[config.mk]
export PLATFORM = asap7
export DESIGN_NAME = detector_sentido
export DESIGN_NICKNAME = d
export VERILOG_FILES = /design/src/rtl/detector_sentido.sv
export SDC_FILE = /design/constraint.sdc
export NUM_CORES = 1
export LEC_CHECK = 0
export BUFFER_PORTS_ARGS = -buffer_cell BUFx2_ASAP7_75t_R
export CAP_MARGIN = 10
export CORE_ASPECT_RATIO = 0.8
export CORE_MARGIN = 1
export CORE_UTILIZATION = 60
export CORNER = BC
export DETAILED_ROUTE_END_ITERATION = 8
export HOLD_SLACK_MARGIN = 10.0
export PLACE_DENSITY = 0.89
export REMOVE_ABC_BUFFERS = 1
export SLEW_MARGIN = 20
export SYNTH_ARGS = -nofsm -noshare
export SYNTH_HDL_FRONTEND = slang
export SYNTH_SLANG_ARGS = --single-unit
export TNS_END_PERCENT = 50
[constraint.sdc]
# times in ps, capacitances in fF
create_clock -name clk -period 280 [get_ports clk]
set_clock_uncertainty 10 [all_clocks]
set_input_delay 56 -clock clk [delete_from_list [all_inputs] [get_ports clk]]
set_output_delay 56 -clock clk [all_outputs]
set_load 2 [all_outputs]
[src/rtl/detector_sentido.sv]
// Direction detector for a two-beam barrier: synchronizes and debounces both
// photo-sensors, then tracks the beam-blocking order to emit entry/exit pulses.
module detector_sentido #(
  parameter int DEBOUNCE_CYCLES = 120000
) (
  input  logic       clk,
  input  logic       rst,
  input  logic       sensor_a,
  input  logic       sensor_b,
  output logic       entrada,
  output logic       salida,
  output logic       ocupado,
  output logic [2:0] estado
);

  localparam int CNT_W = $clog2(DEBOUNCE_CYCLES + 1);
  localparam logic [CNT_W-1:0] CNT_LAST = CNT_W'(DEBOUNCE_CYCLES - 1);
  localparam logic [CNT_W-1:0] CNT_ONE  = CNT_W'(1);

  typedef enum logic [2:0] {
    IDLE       = 3'd0,
    E1         = 3'd1,
    E2         = 3'd2,
    E3         = 3'd3,
    S1         = 3'd4,
    S2         = 3'd5,
    S3         = 3'd6,
    WAIT_CLEAR = 3'd7
  } state_t;

  logic [1:0]       sync_a_q, sync_a_d;
  logic [1:0]       sync_b_q, sync_b_d;
  logic             deb_a_q, deb_a_d;
  logic             deb_b_q, deb_b_d;
  logic [CNT_W-1:0] cnt_a_q, cnt_a_d;
  logic [CNT_W-1:0] cnt_b_q, cnt_b_d;
  state_t           state_q, state_d;
  logic             entrada_q, entrada_d;
  logic             salida_q, salida_d;
  logic             ocupado_q, ocupado_d;

  // Synchronizer and debouncer stage: the count tracks how long the synchronized
  // bit has disagreed with the accepted level; reaching the limit accepts it.
  always_comb begin
    sync_a_d = {sync_a_q[0], sensor_a};
    sync_b_d = {sync_b_q[0], sensor_b};

    deb_a_d = deb_a_q;
    cnt_a_d = '0;
    if (sync_a_q[1] != deb_a_q) begin
      if (cnt_a_q == CNT_LAST) begin
        deb_a_d = ~deb_a_q;
      end else begin
        cnt_a_d = cnt_a_q + CNT_ONE;
      end
    end

    deb_b_d = deb_b_q;
    cnt_b_d = '0;
    if (sync_b_q[1] != deb_b_q) begin
      if (cnt_b_q == CNT_LAST) begin
        deb_b_d = ~deb_b_q;
      end else begin
        cnt_b_d = cnt_b_q + CNT_ONE;
      end
    end
  end

  // Sequence stage: reacts to the debounced pair; pulses are registered so they
  // appear in the cycle right after the completing edge.
  always_comb begin
    state_d   = state_q;
    entrada_d = 1'b0;
    salida_d  = 1'b0;
    ocupado_d = deb_a_d | deb_b_d;
    case (state_q)
      IDLE: begin
        case ({deb_a_q, deb_b_q})
          2'b10:   state_d = E1;
          2'b01:   state_d = S1;
          2'b11:   state_d = WAIT_CLEAR;
          default: state_d = IDLE;
        endcase
      end
      E1: begin
        case ({deb_a_q, deb_b_q})
          2'b11:   state_d = E2;
          2'b00:   state_d = IDLE;
          2'b01:   state_d = WAIT_CLEAR;
          default: state_d = E1;
        endcase
      end
      E2: begin
        case ({deb_a_q, deb_b_q})
          2'b01:   state_d = E3;
          2'b10:   state_d = E1;
          2'b00:   state_d = IDLE;
          default: state_d = E2;
        endcase
      end
      E3: begin
        case ({deb_a_q, deb_b_q})
          2'b00: begin
            state_d   = IDLE;
            entrada_d = 1'b1;
          end
          2'b11:   state_d = E2;
          2'b10:   state_d = WAIT_CLEAR;
          default: state_d = E3;
        endcase
      end
      S1: begin
        case ({deb_a_q, deb_b_q})
          2'b11:   state_d = S2;
          2'b00:   state_d = IDLE;
          2'b10:   state_d = WAIT_CLEAR;
          default: state_d = S1;
        endcase
      end
      S2: begin
        case ({deb_a_q, deb_b_q})
          2'b10:   state_d = S3;
          2'b01:   state_d = S1;
          2'b00:   state_d = IDLE;
          default: state_d = S2;
        endcase
      end
      S3: begin
        case ({deb_a_q, deb_b_q})
          2'b00: begin
            state_d  = IDLE;
            salida_d = 1'b1;
          end
          2'b11:   state_d = S2;
          2'b01:   state_d = WAIT_CLEAR;
          default: state_d = S3;
        endcase
      end
      WAIT_CLEAR: begin
        if ({deb_a_q, deb_b_q} == 2'b00) state_d = IDLE;
      end
      default: state_d = IDLE;
    endcase
  end

  always_ff @(posedge clk) begin
    if (rst) begin
      sync_a_q  <= '0;
      sync_b_q  <= '0;
      deb_a_q   <= 1'b0;
      deb_b_q   <= 1'b0;
      cnt_a_q   <= '0;
      cnt_b_q   <= '0;
      state_q   <= IDLE;
      entrada_q <= 1'b0;
      salida_q  <= 1'b0;
      ocupado_q <= 1'b0;
    end else begin
      sync_a_q  <= sync_a_d;
      sync_b_q  <= sync_b_d;
      deb_a_q   <= deb_a_d;
      deb_b_q   <= deb_b_d;
      cnt_a_q   <= cnt_a_d;
      cnt_b_q   <= cnt_b_d;
      state_q   <= state_d;
      entrada_q <= entrada_d;
      salida_q  <= salida_d;
      ocupado_q <= ocupado_d;
    end
  end

  assign entrada = entrada_q;
  assign salida  = salida_q;
  assign ocupado = ocupado_q;
  assign estado  = state_q;

endmodule

==> impl_metrics.toml, run 1 <==
[status]
status = "finished clean"

[logic_synthesis]
synth_xor_xnor_area_share = 0.0548
synth_comb_area_leader = "simple AND/OR/NAND/NOR gates"
yosys.area_share.adder = 0
syn_avg_cell_area_sq_um = 0.137
ys_top_cells_by_area = "DFFHQNx1, AND3x1, NAND2x1"
synth_cell_types = 31
netlist_area_sq_um = 29.3
ys_seq_elements = 46
synth_top_cell_by_area = "DFFHQNx1"
synth_simple_gate_area_share = 0.336
ys.warnings.count = 1
synth-compound-area-share = 0.0941
synth_cells = 214
yosysSeqAreaShare = 0.458
netlist.area_leader.share = 0.458

[cells_and_area]
fin_cells = 268
final_cell_mix = "DFFHQNx1, AND3x1, INVx1"
drive_gt1_frac = 0.277
design_area_sq_um = 31.8
syn2layout_area_growth_pct = 8.56
final_common_cell = "DFFHQNx1"
nNetsFinal = 227
diodes = 0

[power_and_ir_drop]
power_density_mw_per_mm2 = 13900
vdd_drop_max_uv = 4230
p_leak_nw = 19.3

[timing]
finalCritPeriodShare = 0.851
maxSlewHeadroom = 0.795
setup_viol_count_final = 0
worst_pin_slew_ps = 65.7
hold_viol = 0
rsz0062_at_grt = "no"
fin_ws_ps = 41.7
slew_viol_final = 0
fmax_mhz = 4200
whs_ps = 13.2
min_period_ps = 238
fin_setup_tns_ps = 0

[worst_setup_path]
rrSetupSlack_ps = 42
worst-setup-path-type = "reg -> reg"
critical_path.startpoint_type = "flop"
cp-end-kind = "flop"
cp.required_ps = 302
crit_fanout = 8
arrival_ps = 261

[hold_path]
hold_path_class = "in -> reg"

[placed_design]
dp_hpwl_um = 282
post_dp_cell_area_sq_um = 30.6
dp.cells = 260
port_buffers = 9
pre_cts_slack_ps = 45.1
place_congestion = 0.515

[die]
row_count = 22
die_area_sq_um = 80.9
pin_count = 10
die_w_um = 9.81
die_h_um = 8.25
initial_core_util = 0.634
fp.coreArea_sq_um = 46.2

[clock_tree]
cts_resized = 0
htree_num_levels = 2
postCtsHoldBufs = 0
clk_pin_slew_ps = 33
numClockSinks = 46
clockBufferDepth = 2
cts_tree = "done"
cts-root-buf = "BUFx2"
cts_setup_buffers = 0
clock_latency_ps = 42
numCtsBuffers = 5

[global_routing]
m4_usage = 0.0194
grtUsagem2 = 0.146
grtUsageTotal = 0.0614
grt.busiest_layer = "M2"
grt-ovfl-total = 0
grt_max_degree = 16
grt_pass1_vias = 1595
gr-usage-m3 = 0.113
grt_pass1_wl_um = 658

[route]
wl_m4_um = 23
m3_length_um = 182
via_per_inst = 6.54
num_vias = 1752
drtIter0Drc = 17
wire_per_inst_um = 1.45
wl_um = 389
drc = 0
antenna_left = 0
drtPass1Iterations = 4
wl_m2_um = 175

[run]
cap_violations = 0
-- synth_stat cells, drive strengths merged --
library cell and number:
XOR2 6, OR2 6, OA211 1, AO21 5, AO22 2, OR5 5, DFFHQN 46, OR4 11
OR3 9, AOI22 1, AND4 3, NAND2 18, OA21 2, OA222 1, AO221 1, INV 21
AOI21 1, XNOR2 4, AND2 14, OAI21 8, NOR3 1, NOR2 7, BUF 9, AOI221 1
AND3 31
-- sequential cells by signal, summed over array words and instances, names as in the netlist --
name	count
sync_b_q	2
cnt_b_q	17
estado	3
entrada	1
deb_b_q	1
deb_a_q	1
ocupado	1
cnt_a_q	17
salida	1
sync_a_q	2
-- through the flow --
step,util,power [mW]
floorplan,-,0.263
global placement,0.664,0.265
detailed placement,0.664,0.265
CTS,0.688,0.442
global route,0.688,0.448
finish,0.688,0.440
-- logic make-up after synthesis --
| family | after synthesis |
|---|---|
| flip-flops | 46 |
| AO/OA/AOI/OAI | 23 |
| AND/OR/NAND/NOR | 105 |
| buffers and inverters | 30 |
| XOR/XNOR | 10 |
-- critical path, stage by stage, from the launching register on --
cell and delay (ps):
DFFHQNx1 53, OR5x1 45, OR5x1 38, BUFx3 20
OR4x1 31, NAND2x1 9, AND3x2 20
-- worst paths after layout --
| path | from | to | cells past startpoint |
|---|---|---|---|
| setup / recovery | cnt_b_q[0] | cnt_b_q[12] | 6 |
| hold / removal | sensor_b | sync_b_q[0] | 2 |
| setup reg to reg | cnt_b_q[0] | cnt_b_q[12] | 6 |
| hold reg to reg | sync_b_q[0] | sync_b_q[1] | 1 |
-- where the power goes --
group	leakage (nW)	switching, mW	internal (mW)	total [mW]
sequential	7.57	0.00112	0.247	0.248
combinational	10.8	0.00398	0.00334	0.00733
clock	0.984	0.0850	0.0996	0.185
total	19.3	0.0901	0.350	0.440
-- layer usage --
metal,share of wire,vias to the layer above
M4,0.059,8
M5,0.021,0
M6,0,0
M3,0.47,64
M2,0.45,933
M1,-,747
M7,0,-
-- final cells by class --
type | instances | area, sq um
sequential | 46 | 13.4
clock buffer | 7 | 1.04
inverter | 21 | 0.919
multi-input combinational | 138 | 14.2
fill | 224 | 14.4
clock inverter | 1 | 0.102
tap | 44 | 1.28
timing repair buffer | 11 | 0.831
(Power assumes the default switching activity.)
==> run 2: changes to the inputs <==
--- a/config.mk
+++ b/config.mk
@@ -5,15 +5,15 @@
 export SDC_FILE = /design/constraint.sdc
 export NUM_CORES = 1
 export LEC_CHECK = 0
-export BUFFER_PORTS_ARGS = -buffer_cell BUFx2_ASAP7_75t_R
 export CAP_MARGIN = 10
 export CORE_ASPECT_RATIO = 0.8
 export CORE_MARGIN = 1
 export CORE_UTILIZATION = 60
 export CORNER = BC
 export DETAILED_ROUTE_END_ITERATION = 8
+export DONT_BUFFER_PORTS = 1
 export HOLD_SLACK_MARGIN = 10.0
-export PLACE_DENSITY = 0.89
+export PLACE_DENSITY = 0.87
 export REMOVE_ABC_BUFFERS = 1
 export SLEW_MARGIN = 20
 export SYNTH_ARGS = -nofsm -noshare
==> impl_metrics.toml, run 2 (synthesis gave the netlist of run 1 again) <==
[timing]
slew_viol_final = 0
hold_viol = 0
rsz0062_at_grt = "no"
min_period_ps = 236
finalCritPeriodShare = 0.841
worst_pin_slew_ps = 62.6
maxSlewHeadroom = 0.804
fin_ws_ps = 44.4
setup_viol_count_final = 0
fmax_mhz = 4240
fin_setup_tns_ps = 0

[worst_setup_path]
crit_fanout = 8
path_cells = "OR5x1, OR5x1, BUFx3, OR4x1, NAND2x1, AND3x2"
worst-setup-path-type = "reg -> reg"
cp.required_ps = 302
rrSetupSlack_ps = 44
cp_slowest_cell = "DFFHQNx1"
cp-end-kind = "flop"
crit_top_cell = "OR5x1"
cpPeakStageDelay_ps = 52
r2r-start = "cnt_b_q[0]"
startpoint = "cnt_b_q[0]"
critical_path.startpoint_type = "flop"
arrival_ps = 258

[hold_path]
hp-start = "rst"
hold_path_class = "in -> reg"

[die]
die_w_um = 9.81
die_area_sq_um = 80.9
die_h_um = 8.25
row_count = 22
fp.coreArea_sq_um = 46.2
pin_count = 10
initial_core_util = 0.634

[cells_and_area]
nNetsFinal = 221
final_cell_mix = "DFFHQNx1, AND3x1, INVx1"
drive_gt1_frac = 0.253
multi_input_area_sq_um = 14.2
final_common_cell = "DFFHQNx1"
nFillCells = 214
fin_cells = 261
register_area_sq_um = 13.4
fin_util = 0.665
diodes = 0
syn2layout_area_growth_pct = 4.93

[route]
num_vias = 1751
drc = 0
drtPass1Iterations = 2
antenna_left = 0
wire_per_inst_um = 1.49
via_per_inst = 6.71
wl_um = 388
drtIter0Drc = 31

[placed_design]
dp.cells = 251
pre_cts_slack_ps = 44.6
place_congestion = 0.520
port_buffers = 0
dp_hpwl_um = 286

[power_and_ir_drop]
p_leak_nw = 18.3
power_density_mw_per_mm2 = 11700
vdd_drop_max_uv = 4080

[clock_tree]
clock_latency_ps = 39
cts-root-buf = "BUFx2"
numCtsBuffers = 5
clk_pin_slew_ps = 27
cts_setup_buffers = 0
numClockSinks = 46
clockBufferDepth = 2
postCtsHoldBufs = 3
cts_tree = "done"
cts_resized = 0
htree_num_levels = 2

[global_routing]
grt-ovfl-total = 0
grt_pass1_vias = 1507
grt_pass1_wl_um = 655
grt_max_degree = 13
grtUsageTotal = 0.0631

[status]
status = "finished clean"

[run]
cap_violations = 0
-- run 2: changes by cell type in the layout (fill, tap and decap cells not counted) --
cell,change
BUFx2,-4
INVx5,-1
BUFx12,-1
BUFx24,-1
-- run 2: per-stage QoR --
step                      hold WS [ps]  total power [mW]  instance area (sq um)
final                             14.7             0.360                   30.7
after global routing              12.1             0.370                   30.7
after CTS                         13.6             0.363                   30.7
after detailed placement          23.0             0.263                   30.0
after global placement            22.6             0.263                   30.0
after floorplan                   22.4             0.263                   28.5
-- run 2: critical path, delay by kind of cell, from the launching register on --
| family | cells | cell delay [ps] |
|---|---|---|
| AND/OR/NAND/NOR | 5 | 144 |
| flip-flops | 1 | 52 |
| buffers and inverters | 1 | 20 |
-- run 2: layer usage --
metal	wire length, um	global-route usage
M4	37	0.0229
M5	11	0.0279
M6	0	0
M2	183	0.164
M3	156	0.0977
M7	0	0
-- run 2: layout make-up --
type                            count  area share
Timing Repair Buffer                5      0.0128
Clock buffer                        7      0.0166
Multi-Input combinational cell    138       0.462
Sequential cell                    46       0.437
Tap cell                           44      0.0418
Inverter                           21      0.0299
-- run 2: power breakdown --
group,internal [mW],leakage [nW],switching [mW]
combinational,0.00335,10.4,0.00356
clock,0.0334,0.304,0.0718
sequential,0.247,7.57,0.00113
total,0.284,18.3,0.0764
-- run 2: worst paths after layout --
kind / to / depth (start not counted)
max reg2reg: cnt_b_q[12] / 6
max: cnt_b_q[12] / 6
min: deb_a_q / 2
min reg2reg: sync_b_q[1] / 1
==> run 3: changes to the inputs <==
--- a/config.mk
+++ b/config.mk
@@ -8,12 +8,12 @@
 export CAP_MARGIN = 10
 export CORE_ASPECT_RATIO = 0.8
 export CORE_MARGIN = 1
-export CORE_UTILIZATION = 60
+export CORE_UTILIZATION = 56
 export CORNER = BC
 export DETAILED_ROUTE_END_ITERATION = 8
 export DONT_BUFFER_PORTS = 1
 export HOLD_SLACK_MARGIN = 10.0
-export PLACE_DENSITY = 0.87
+export PLACE_DENSITY = 0.86
 export REMOVE_ABC_BUFFERS = 1
 export SLEW_MARGIN = 20
 export SYNTH_ARGS = -nofsm -noshare
==> constraint.sdc (replaced) <==
# times in ps, capacitances in fF
create_clock -name clk -period 200 [get_ports clk]
set_clock_uncertainty 10 [all_clocks]
set_input_delay 40 -clock clk [delete_from_list [all_inputs] [get_ports clk]]
set_output_delay 40 -clock clk [all_outputs]
set_load 2 [all_outputs]
==> impl_metrics.toml, run 3 (synthesis gave the netlist of run 1 again) <==
[status]
status = "finished with violations"
violations = "setup timing"

[route]
num_vias = 2012
drtPass1Iterations = 4
drtIter0Drc = 33
wl_um = 485
wire_per_inst_um = 1.56
drc = 0
via_per_inst = 6.49
antenna_left = 0

[cells_and_area]
diodes = 0
nFillCells = 202
syn2layout_area_growth_pct = 20.6
drive_gt1_frac = 0.394
register_area_sq_um = 13.4
design_area_sq_um = 35.3
final_cell_mix = "DFFHQNx1, BUFx3, AND3x1"
final_common_cell = "DFFHQNx1"
multi_input_area_sq_um = 14.5
nNetsFinal = 267

[timing]
maxSlewHeadroom = 0.834
fin_ws_ps = -17.0
fmax_mhz = 4610
rsz0062_at_grt = "yes"
min_period_ps = 217
hold_viol = 0
slew_viol_final = 0
finalCritPeriodShare = 1.08
worst_pin_slew_ps = 53.0
setup_viol_count_final = 23

[clock_tree]
numClockSinks = 46
cts-root-buf = "BUFx2"
htree_num_levels = 2
cts_tree = "done"
clk_pin_slew_ps = 31
clock_latency_ps = 42
numCtsBuffers = 5
clockBufferDepth = 2

[power_and_ir_drop]
pwr-share-clk = 0.352
switching_share = 0.212
vdd_drop_max_uv = 5970
power_density_mw_per_mm2 = 15800
p_seq_frac = 0.621
p_int_mw = 0.440
p_switching_mw = 0.119
pwr-share-comb = 0.027
p_leak_nw = 24.8

[hold_path]
hold_path_class = "in -> reg"

[worst_setup_path]
crit_fanout = 7
cp-end-kind = "flop"
critical_path.startpoint_type = "flop"
cp.required_ps = 222
arrival_ps = 239
worst-setup-path-type = "reg -> reg"

[placed_design]
place_congestion = 0.508
pre_cts_slack_ps = -17.9
port_buffers = 0
post_dp_cell_area_sq_um = 32.3
dp_hpwl_um = 318

[global_routing]
grt-ovfl-total = 0
grt_pass1_vias = 1820
grt_max_degree = 14
grtUsageTotal = 0.0730
grt_pass1_wl_um = 786

[die]
die_h_um = 8.47
initial_core_util = 0.586
die_w_um = 10.1
row_count = 23
die_area_sq_um = 85.4
pin_count = 10
fp.coreArea_sq_um = 50.0

[run]
cap_violations = 0
[run 3: cell types whose count changed in the layout (fill, tap and decap cells not counted), sizes merged]
cell  before  now
BUF       12   59
[run 3: power by group through the flow]
| stage | Combinational, mW | Clock [mW] | Sequential (mW) |
|---|---|---|---|
| floorplan | 0.00654 | 0 | 0.361 |
| global placement | 0.00917 | 0 | 0.361 |
| detailed placement | 0.00928 | 0 | 0.361 |
| CTS | 0.0143 | 0.196 | 0.347 |
| global route | 0.0159 | 0.205 | 0.347 |
| finish | 0.0154 | 0.197 | 0.347 |
[run 3: per-stage QoR]
step           cells   util  hold WS [ps]  TNS (ps)  total power, mW
2_1_floorplan    205      -          22.4      -470            0.368
3_3_place_gp     278  0.646          22.6     -95.0            0.370
3_5_place_dp     278  0.646          22.8      -133            0.370
4_1_cts          305  0.692          10.4     -74.0            0.557
5_1_grt          310  0.707          10.4      -227            0.568
6_report         310  0.707          12.3      -118            0.559
[run 3: path summary, 6_finish.rpt]
| check | endpoint | startpoint | slack [ps] | cells after the start |
|---|---|---|---|---|
| worst max-delay path | cnt_b_q[12] | cnt_b_q[4] | -17 | 6 |
| worst min register to register | sync_b_q[1] | sync_b_q[0] | 38 | 2 |
| worst min-delay path | cnt_a_q[5] | rst | 12 | 4 |
| worst max register to register | cnt_b_q[12] | cnt_b_q[4] | -17 | 6 |
[run 3: timing repair]
item | in CTS | in global routing
setup buffers | 4 | 3
pin swaps | 7 | 13
hold buffers | 15 | 1
hold endpoints to repair | 11 | 1
endpoints found under the setup margin | 16 | 25
gates resized for setup | 2 | 6
cloned | 0 | 1
[run 3: metal layers]
layer / vias up / global-route usage / wire length, um
M2: 1067 / 0.170 / 207
M1: 827 / - / -
M3: 108 / 0.137 / 220
M4: 10 / 0.0238 / 46
M7: - / 0 / 0
M5: 0 / 0.0260 / 10
M6: 0 / 0 / 0
[run 3: area by class of cell]
| class | instances | area share |
|---|---|---|
| Clock buffer | 8 | 0.0223 |
| Inverter | 21 | 0.0260 |
| Multi-Input combinational cell | 138 | 0.411 |
| Sequential cell | 46 | 0.380 |
| Tap cell | 46 | 0.0380 |
| Timing Repair Buffer | 51 | 0.123 |
[run 3: worst max-delay path: stages (launching register included)]
cell,delay (ps)
DFFHQNx1,42
OR5x1,38
OR5x1,38
BUFx3,20
OR4x1,28
NAND2x1,9
AND3x2,21
